<file path="src/rtl/note_tone_detector.sv">
// Note tone detector: measures the period of a synchronized square wave and locks
// onto one of three nominal note periods after MATCH_COUNT consecutive matches.
module note_tone_detector #(
    parameter int TOL         = 64,
    parameter int MATCH_COUNT = 3,
    parameter int TIMEOUT     = 131071,
    parameter int C_NOM       = 97123,
    parameter int D_NOM       = 86817,
    parameter int F_NOM       = 72975
) (
    input  logic        clk,
    input  logic        rst,
    input  logic        tone_in,
    output logic        note_valid,
    output logic [1:0]  note_id,
    output logic [2:0]  note_onehot,
    output logic        new_note,
    output logic [20:0] period_out
);

    localparam logic [20:0] CNT_MAX   = '1;
    localparam logic [20:0] TIMEOUT_C = 21'(TIMEOUT);
    localparam logic [7:0]  MATCH_C   = 8'(MATCH_COUNT);

    typedef enum logic [1:0] {IDLE, MEASURE, LOCKED} state_t;

    function automatic logic within_tol(input logic [20:0] p, input int nom);
        logic signed [22:0] d;
        d = $signed({2'b00, p}) - $signed(23'(nom));
        return (d <= $signed(23'(TOL))) && (d >= -$signed(23'(TOL)));
    endfunction

    function automatic logic [1:0] classify(input logic [20:0] p);
        if (within_tol(p, C_NOM))      return 2'd1;
        else if (within_tol(p, D_NOM)) return 2'd2;
        else if (within_tol(p, F_NOM)) return 2'd3;
        else                           return 2'd0;
    endfunction

    logic        sync1, sync2, prev;
    logic [20:0] cnt;
    logic        rise, timeout;
    logic        vld_p1;
    logic [20:0] period_p1;
    logic [1:0]  cls;
    logic [7:0]  m_inc;

    state_t      state, state_n;
    logic [1:0]  cand, cand_n;
    logic [7:0]  mcnt, mcnt_n;
    logic        valid_n, new_n;
    logic [1:0]  id_n;
    logic [2:0]  onehot_n;
    logic [20:0] pout_n;

    assign rise    = sync2 & ~prev;
    // An edge already in flight to the FSM takes priority over a timeout.
    assign timeout = (state != IDLE) && !rise && !vld_p1 && (cnt >= TIMEOUT_C);

    // Stage 0: synchronizer, edge detect and period counter
    always_ff @(posedge clk) begin
        if (rst) begin
            sync1  <= 1'b0;
            sync2  <= 1'b0;
            prev   <= 1'b0;
            cnt    <= '0;
            vld_p1 <= 1'b0;
        end else begin
            sync1  <= tone_in;
            sync2  <= sync1;
            prev   <= sync2;
            vld_p1 <= rise;
            if (rise)
                cnt <= 21'd1;
            else if (timeout || (state == IDLE && !vld_p1))
                cnt <= '0;
            else if (cnt != CNT_MAX)
                cnt <= cnt + 21'd1;
        end
    end

    always_ff @(posedge clk) begin
        if (rise)
            period_p1 <= cnt;
    end

    // Stage 1: classify the completed period and run the lock FSM
    assign cls   = classify(period_p1);
    assign m_inc = (cls == cand) ? mcnt + 8'd1 : 8'd1;

    always_comb begin
        state_n = state;
        cand_n  = cand;
        mcnt_n  = mcnt;
        valid_n = note_valid;
        id_n    = note_id;
        new_n   = 1'b0;
        pout_n  = period_out;
        case (state)
            IDLE: begin
                if (vld_p1)
                    state_n = MEASURE;
            end
            MEASURE: begin
                if (vld_p1) begin
                    pout_n = period_p1;
                    if (cls != 2'd0) begin
                        cand_n = cls;
                        mcnt_n = m_inc;
                        if (m_inc >= MATCH_C) begin
                            state_n = LOCKED;
                            id_n    = cls;
                            valid_n = 1'b1;
                            new_n   = 1'b1;
                        end
                    end else begin
                        mcnt_n = '0;
                    end
                end else if (timeout) begin
                    state_n = IDLE;
                    mcnt_n  = '0;
                    id_n    = '0;
                    valid_n = 1'b0;
                end
            end
            LOCKED: begin
                if (vld_p1) begin
                    pout_n = period_p1;
                    if (cls == 2'd0) begin
                        state_n = MEASURE;
                        mcnt_n  = '0;
                        id_n    = '0;
                        valid_n = 1'b0;
                    end else if (cls != note_id) begin
                        id_n   = cls;
                        cand_n = cls;
                        mcnt_n = 8'd1;
                        new_n  = 1'b1;
                    end
                end else if (timeout) begin
                    state_n = IDLE;
                    mcnt_n  = '0;
                    id_n    = '0;
                    valid_n = 1'b0;
                end
            end
            default: state_n = IDLE;
        endcase

        onehot_n = 3'b000;
        if (valid_n) begin
            case (id_n)
                2'd1:    onehot_n = 3'b001;
                2'd2:    onehot_n = 3'b010;
                2'd3:    onehot_n = 3'b100;
                default: onehot_n = 3'b000;
            endcase
        end
    end

    always_ff @(posedge clk) begin
        if (rst) begin
            state       <= IDLE;
            cand        <= '0;
            mcnt        <= '0;
            note_valid  <= 1'b0;
            note_id     <= '0;
            note_onehot <= '0;
            new_note    <= 1'b0;
            period_out  <= '0;
        end else begin
            state       <= state_n;
            cand        <= cand_n;
            mcnt        <= mcnt_n;
            note_valid  <= valid_n;
            note_id     <= id_n;
            note_onehot <= onehot_n;
            new_note    <= new_n;
            period_out  <= pout_n;
        end
    end

endmodule

</file>
<file path="config.mk">
export PLATFORM = ihp-sg13g2
export DESIGN_NAME = note_tone_detector
export DESIGN_NICKNAME = d
export VERILOG_FILES = /design/src/rtl/note_tone_detector.sv
export SDC_FILE = /design/constraint.sdc
export NUM_CORES = 1
export LEC_CHECK = 0
export BUFFER_PORTS_ARGS = -buffer_cell sg13g2_buf_2
export CAP_MARGIN = 20
export CORE_MARGIN = 35
export CORE_UTILIZATION = 55
export DETAILED_ROUTE_END_ITERATION = 10
export GPL_ROUTABILITY_DRIVEN = 0
export PLACE_DENSITY = 0.75
export SLEW_MARGIN = 0
export SYNTH_ARGS = -nofsm -noshare
export SYNTH_HDL_FRONTEND = slang
export SYNTH_SLANG_ARGS = --single-unit
</file>
<file path="constraint.sdc">
create_clock -name clk -period 2.2 [get_ports clk]
set_clock_uncertainty 0.05 [all_clocks]
set_input_delay 0.44 -clock clk [delete_from_list [all_inputs] [get_ports clk]]
set_output_delay 0.44 -clock clk [all_outputs]
set_load 0.02 [all_outputs]
</file>
==> reports/results.ini, run 1 <==
[placed_design]
place_inst=654
hpwlAfterDp_um=12550
port_buffers=30
post-place-ws_ns=0.1859

[grt]
grt_overflow=0
antenna_found_initial=0
track_usage=0.05635
grt_pass1_vias=4133
grt_max_degree=17
grt_pass1_wl_um=25980

[routing]
vias=4118
metal2_length_um=8004
initialDrtViolationCount=297
first_pass_iters=6
wl_per_cell_um=23.56
drc_errors=0
routed_via_density=6.029
metal3_length_um=7362
ant_nets=0
drt_wl_total_um=16090
wl_metal4_um=706

[cells_and_area]
drive_above_1_share=0.1010
utilization=0.6439
n_fill_cell=805
finalNetCount=678
final_cell_mix=nand2_1, dfrbpq_1, tiehi
final_cells=683
diodes=0
area_delta_synth_final_pct=12.08
final_common_cell=nand2_1

[power]
swShare=0.1528
p_per_area_nw_per_um2=326.3
seqPwrFrac=0.668
intPower_mw=2.718
ir_drop_mv=7.892
switchingPower_mw=0.4902
p_comb_frac=0.026
p_leak_nw=375.2
power_frac_clock=0.306

[die]
core.rowCount=32
die-area_um2=38530
ioPinCount=31
start_util=0.5745
fp.dieH_um=196.3
coreArea_um2=15270
die_x_um=196.3
nWellTaps=0

[synth]
ys_seq_elements=86
syn_area_per_cell_um2=15.81
syn_inst=555
yosysSeqAreaShare=0.4803
ys_warn_count=1
netlist_area_um2=8773
synth.distinct_cells=40

[cts]
cts_htree_levels=4
clockBufferDepth=2
numCtsBuffers=17
cts_root_buffer=buf_4
postCtsSetupBuffers=0
cts_tree=done
cts-hold-fix-buffers=0
cts-resized-gates=0
clkLatencyLatePin_ns=0.34
clk_pin_slew_worst_paths_ns=0.04
clock-sinks=86

[timing]
setup_viol=0
fin_crit_ns=2.052
fanout_violations=1
drv_slew=0
final_hold_viol_count=0
final.setup.worst_slack_ns=0.1480
fmax_mhz=487.3
setup_tns_ns=0
fin_crit_sh=0.9327
slew_headroom=0.8697
rsz0062_at_grt=false
worst_slew_pin_slew_ns=0.3266

[setup_path]
crit_path_end_kind=register
cp_cell_sequence=or3_2, nor4_2, and4_1, a22oi_1, buf_2, buf_1, buf_1, a22oi_1, nand4_1, nor2_1, nor2b_1
crit_type=reg2reg
cp-start-kind=register
crit_slowest_cell=and4_1
slowest_delay_ns=0.26
cp.arrival_ns=2.22
required_ns=2.37
cp_max_fo=5

[outcome]
failed_checks=max-fanout violations
status=finished, violations left

[flow_run]
cap_violations=0

[hold_path]
hold_class=in2reg

[cells in the mapped netlist (all sizes together)]
cell | number | area, um2
a21o | 15 | 192.3
a21oi | 47 | 437.3
a221oi | 17 | 246.8
a22oi | 3 | 32.55
and2 | 7 | 63.50
and4 | 6 | 90.72
buf | 43 | 489.9
dfrbpq | 86 | 4213
inv | 24 | 134.3
mux2 | 11 | 205.0
nand2 | 90 | 653.2
nand2b | 13 | 128.8
nand3 | 16 | 145.2
nand3b | 5 | 63.50
nand4 | 13 | 141.5
nor2 | 53 | 384.7
nor2b | 12 | 112.5
nor3 | 19 | 172.4
nor4 | 9 | 119.8
o21ai | 28 | 254.0
or2 | 10 | 92.53
or3 | 4 | 54.43
or4 | 4 | 61.69
tiehi | 1 | 7.258
xnor2 | 14 | 203.2
xor2 | 5 | 72.58
[logic make-up after synthesis]
| group | share of synthesized area |
|---|---|
| AND/OR/NAND/NOR | 0.2604 |
| buffers and inverters | 0.07115 |
| other | 0.0008273 |
| multiplexers | 0.02337 |
| XOR/XNOR | 0.03144 |
| flip-flops | 0.4803 |
| AO/OA/AOI/OAI | 0.1326 |
[power groups by stage]
stage	Clock [mW]	Combinational, mW	Sequential (mW)
6_report	0.981	0.0844	2.14
5_1_grt	1.06	0.0952	2.14
4_1_cts	1.01	0.0813	2.14
3_5_place_dp	0	0.0810	2.17
3_3_place_gp	0	0.0804	2.17
2_1_floorplan	0	0.0682	2.16
[metal layers]
metal / global-route usage / up-vias / part of all wire
Metal3: 0.09465 / 133 / 0.46
Metal4: 0.001553 / 4 / 0.044
Metal2: 0.1330 / 1856 / 0.50
Metal1: - / 2125 / -
Metal5: 0 / - / 0.0011
[critical path, delay by kind of cell (launching register included)]
| kind | cells | cell delay [ns] |
|---|---|---|
| buf+inv | 3 | 0.30 |
| simple gates | 6 | 1.18 |
| flops | 1 | 0.20 |
| compound gates | 2 | 0.20 |
[registers in the layout (all words and copies together), names as in the netlist]
name         flops
mcnt             8
prev             1
cnt             21
period_out      21
note_onehot      3
state            2
new_note         1
sync2            1
note_valid       1
vld_p1           1
cand             2
period_p1       21
note_id          2
sync1            1
[metrics by stage]
step           power [mW]  hold slack [ns]  instance area (um2)
6_report            3.208           0.1959                 9832
5_1_grt             3.299           0.1722                 9832
4_1_cts             3.229           0.1866                 9816
3_5_place_dp        2.247           0.2043                 9370
3_3_place_gp        2.246           0.2030                 9370
2_1_floorplan       2.226           0.1958                 9390
[final timing paths]
kind                               startpoint        to  slack, ns  depth (start not counted)
worst max register to register  period_p1[18]  new_note       0.15                         11
worst min-delay path                  tone_in     sync1       0.20                          2
worst min register to register          sync1     sync2       0.21                          1
worst max-delay path            period_p1[18]  new_note       0.15                         11
[layout make-up]
type / count / area (um2) / share of cell area
timing repair buffer: 59 / 486.3 / 0.04946
inverter: 24 / 134.3 / 0.01366
tie: 86 / 624.2 / 0.06348
clock inverter: 10 / 54.43 / 0.005536
sequential: 86 / 4213 / 0.4285
multi-input combinational: 401 / 3928 / 0.3995
clock buffer: 17 / 391.9 / 0.03986
No activity file was read; power rests on OpenSTA's default activity.
==> run 2: changes to the inputs <==
--- a/config.mk
+++ b/config.mk
@@ -7,6 +7,7 @@
 export LEC_CHECK = 0
 export BUFFER_PORTS_ARGS = -buffer_cell sg13g2_buf_2
 export CAP_MARGIN = 20
+export CORE_ASPECT_RATIO = 2
 export CORE_MARGIN = 35
 export CORE_UTILIZATION = 55
 export DETAILED_ROUTE_END_ITERATION = 10
==> run 2 against run 1 <==
The flow still finishes with violations (max-fanout violations). Worst setup slack better by 0.058 ns. Via count up 2.5%. Global-route usage increased by 0.42 points. Routed wire length rose by 9.0%. Sequential cell count is the same. Hold slack better by 0.017 ns. Utilization up 1.6 points. Count of clock-buffer cells in the layout did not move.
==> reports/results.ini, run 2 (synthesis results as in run 1) <==
[outcome]
status=finished, violations left
failed_checks=max-fanout violations

[cts]
numCtsBuffers=17
cts_tree=done
clock-sinks=86
clkLatencyLatePin_ns=0.30
cts_root_buffer=buf_8
postCtsSetupBuffers=0
clk_pin_slew_worst_paths_ns=0.03
cts-hold-fix-buffers=0
clockBufferDepth=2
cts-resized-gates=0
cts_htree_levels=4

[routing]
ant_nets=0
metal2_length_um=10170
first_pass_iters=4
routed_via_density=6.171
drc_errors=0
vias=4221
drt_wl_total_um=17540
wl_metal4_um=1974
metal3_length_um=5394
wl_per_cell_um=25.64
initialDrtViolationCount=334

[timing]
fmax_mhz=501.6
hold_slack_ns=0.2126
fanout_violations=1
drv_slew=0
setup_viol=0
fin_crit_sh=0.9063
slew_headroom=0.8510
final_hold_viol_count=0
worst_slew_pin_slew_ns=0.3735
fin_crit_ns=1.994
rsz0062_at_grt=false
final.setup.worst_slack_ns=0.2062
setup_tns_ns=0

[cells_and_area]
final_area_um2=10190
diodes=0
reg_top3=cnt x21, period_out x21, period_p1 x21
finalNetCount=679
final_common_cell=nand2_1
drive_above_1_share=0.09795
area_delta_synth_final_pct=16.19
final_cell_mix=nand2_1, dfrbpq_1, tiehi

[grt]
antenna_found_initial=0
grt_pass1_vias=3923
grt_overflow=0
grt_max_degree=17
track_usage=0.06053
grt_pass1_wl_um=27020

[setup_path]
cpLargestDelayFamily=simple AND/OR/NAND/NOR gates
required_ns=2.33
crit_start=period_p1[18]
r2r_start=period_p1[18]
cp_cell_sequence=or3_2, nor4_2, and4_1, a22oi_1, buf_1, or4_2, a21o_1, a21oi_2, a21o_1
cp.arrival_ns=2.12
slowest_delay_ns=0.25
crit_type=reg2reg
crit_slowest_cell=and4_1
path_buf_inv=1
cp-start-kind=register
cpMostUsedCell=a21o_1
crit_path_end_kind=register
cp_max_fo=7

[placed_design]
hpwlAfterDp_um=14130
post-place-ws_ns=0.2476
dpl_cell_area_um2=9390
port_buffers=30

[power]
ir_drop_mv=7.861
p_comb_frac=0.023
seqPwrFrac=0.561
p_leak_nw=373.2
p_per_area_nw_per_um2=375.4
swShare=0.1482
switchingPower_mw=0.5670
power_frac_clock=0.417
intPower_mw=3.259

[flow_run]
cap_violations=0

[die]
die_x_um=159.3
ioPinCount=31
core.rowCount=46
die-area_um2=39600
nWellTaps=0
start_util=0.5682
fp.dieH_um=248.6
coreArea_um2=15440

[hold_path]
hold_class=reg2reg
hold_start=sync1

run 2: changes by cell type in the layout (fill, tap and decap cells not counted), sizes merged:
cell / change
buf: +1
run 2: final timing paths:
kind	slack (ns)	endpoint	cells past startpoint
worst max register to register	0.21	mcnt[7]	9
worst max-delay path	0.21	mcnt[7]	9
worst min register to register	0.21	sync2	1
worst min-delay path	0.21	sync2	1
run 2: area by class of cell:
type                    count  area, um2
flip-flops and latches     86       4213
tie cells                  86      624.2
multi-input cells         401       3928
repair buffers             60      489.9
clock inverters            10      54.43
clock buffers              17      749.3
fillers                   790       5247
inverters                  24      134.3
run 2: per-layer routing:
layer	vias to the layer above	GRT usage	part of all wire
Metal1	2132	-	-
Metal2	1886	0.1792	0.58
Metal3	203	0.06452	0.31
Metal4	0	0.01359	0.11
Metal5	-	0	0
run 2: through the flow:
step | utilization | std cells | power (mW)
6_report | 0.6602 | 684 | 3.827
3_5_place_dp | 0.6081 | 657 | 2.247
5_1_grt | 0.6602 | 684 | 3.926
3_3_place_gp | 0.6081 | 657 | 2.245
2_1_floorplan | - | 640 | 2.226
4_1_cts | 0.6602 | 684 | 3.846
run 2: power by group through the flow:
stage	Combinational (mW)	Clock [mW]	Sequential [mW]
floorplan	0.0682	0	2.16
global placement	0.0806	0	2.16
detailed placement	0.0822	0	2.16
CTS	0.0826	1.62	2.15
global route	0.0959	1.68	2.15
finish	0.0861	1.59	2.15
==> run 3: changes to the inputs <==
--- a/config.mk
+++ b/config.mk
@@ -9,10 +9,11 @@
 export CAP_MARGIN = 20
 export CORE_ASPECT_RATIO = 2
 export CORE_MARGIN = 35
-export CORE_UTILIZATION = 55
+export CORE_UTILIZATION = 35
+export CTS_CLUSTER_SIZE = 4
 export DETAILED_ROUTE_END_ITERATION = 10
 export GPL_ROUTABILITY_DRIVEN = 0
-export PLACE_DENSITY = 0.75
+export GPL_TIMING_DRIVEN = 0
 export SLEW_MARGIN = 0
 export SYNTH_ARGS = -nofsm -noshare
 export SYNTH_HDL_FRONTEND = slang
==> run 3 against run 2 <==
The run still ends with max-fanout violations unresolved. Global-route usage shrank 1.4 points. Hold slack gained 0.0032 ns. Sequential share of layout area shrank 1.8 points. Worst setup slack lost 0.057 ns. Combinational power grew 10%.
==> reports/results.ini, run 3 (synthesis results as in run 1) <==
[outcome]
status=finished, violations left
failed_checks=max-fanout violations

[power]
p_per_area_nw_per_um2=359.8
p_leak_nw=914.6
finalPower_mw=3.837
ir_drop_mv=11.69

[cells_and_area]
final_area_um2=10660
diodes=0
drive_above_1_share=0.1245
final_common_cell=nand2_1
reg_top3=cnt x21, period_out x21, period_p1 x21
finalNetCount=718
area_delta_synth_final_pct=21.55
final_cell_mix=nand2_1, dfrbpq_1, tiehi

[die]
die-area_um2=53470
start_util=0.3578
die_x_um=181.9
ioPinCount=31
fp.dieH_um=293.9
core.rowCount=58
nWellTaps=0
coreArea_um2=24520

[timing]
fanout_violations=1
fin_crit_ns=2.051
rsz0062_at_grt=false
drv_slew=0
worst_slew_pin_slew_ns=0.3650
fmax_mhz=487.5
setup_viol=0
slew_headroom=0.8544
final.setup.worst_slack_ns=0.1488
final_hold_viol_count=0
hold_slack_ns=0.2158
fin_crit_sh=0.9324

[routing]
vias=4331
first_pass_iters=4
initialDrtViolationCount=426
ant_nets=0
routed_via_density=5.990
wl_per_cell_um=25.35
drt_wl_total_um=18330
drc_errors=0

[setup_path]
crit_start=period_p1[18]
path_buf_inv=3
reg2reg_to=mcnt[4]
cp-start-kind=register
cp_cell_sequence=or3_2, nor4_2, and4_1, buf_8, a22oi_1, buf_4, buf_2, or4_2, a21o_1, a21oi_2, a21o_1
cp_max_fo=8
cp.arrival_ns=2.17
slowest_delay_ns=0.24
cpLargestDelayFamily=simple AND/OR/NAND/NOR gates
required_ns=2.32
crit_slowest_cell=or3_2
crit_type=reg2reg
cpMostUsedCell=a21o_1
crit_path_end_kind=register
r2r_start=period_p1[18]
r2r_setup_slack_ns=0.15
rr_worst_depth=11

[hold_path]
worst_hold_path.num_cells=1
hold_class=reg2reg
hold_end=sync2
hold_start=sync1

[cts]
cts_tree=done
clkLatencyLatePin_ns=0.30
clock-sinks=86
clockBufferDepth=2
clk_pin_slew_worst_paths_ns=0.03
cts_htree_levels=4
cts_root_buffer=buf_8
cts-hold-fix-buffers=0
numCtsBuffers=17

[placed_design]
port_buffers=29
hpwlAfterDp_um=14820
dpl_cell_area_um2=9783
post-place-ws_ns=-0.08707

[grt]
grt_overflow=0
grt_pass1_wl_um=28430
grt_pass1_vias=4144
antenna_found_initial=0
track_usage=0.04687
grt_max_degree=17

[flow_run]
cap_violations=0

## run 3: area by class of cell
type,instances,area [um2]
Clock buffer,17,749.3
Multi-Input combinational cell,401,3928
Tie cell,86,624.2
Clock inverter,10,54.43
Sequential cell,86,4213
Fill cell,1508,13860
Buffer,43,491.7
Inverter,24,134.3
Timing Repair Buffer,56,468.1
## run 3: how the worst max path moves through the flow
stage,cells after the start,end
floorplan,10,note_onehot[0]
global placement,10,note_onehot[0]
detailed placement,12,note_onehot[0]
CTS,13,mcnt[4]
global route,14,note_onehot[1]
finish,11,mcnt[4]
## run 3: metal layers
layer / vias to the layer above / GRT usage / routed length, um
Metal1: 2224 / - / -
Metal3: 163 / 0.05237 / 5717
Metal4: 5 / 0.004354 / 1344
Metal5: - / 0 / 29
Metal2: 1939 / 0.1416 / 11240
## run 3: where the power goes
group | internal (mW) | switching [mW]
Sequential | 2.13 | 0.00782
Combinational | 0.0274 | 0.0672
Clock | 1.10 | 0.498
Total | 3.26 | 0.573
## run 3: what timing repair did
action | in CTS | in global routing
pin swaps | 4 | 3
resized for setup | 0 | 4
setup buffers | 5 | 4
cloned | 0 | 0
setup endpoints to repair | 8 | 11
## run 3: stage by stage
step	instances	util	TNS, ns
after floorplan	640	-	0
after global placement	669	0.3937	0
after detailed placement	687	0.3990	-0.3717
after CTS	719	0.4334	0
after global routing	723	0.4349	0
final	723	0.4349	0
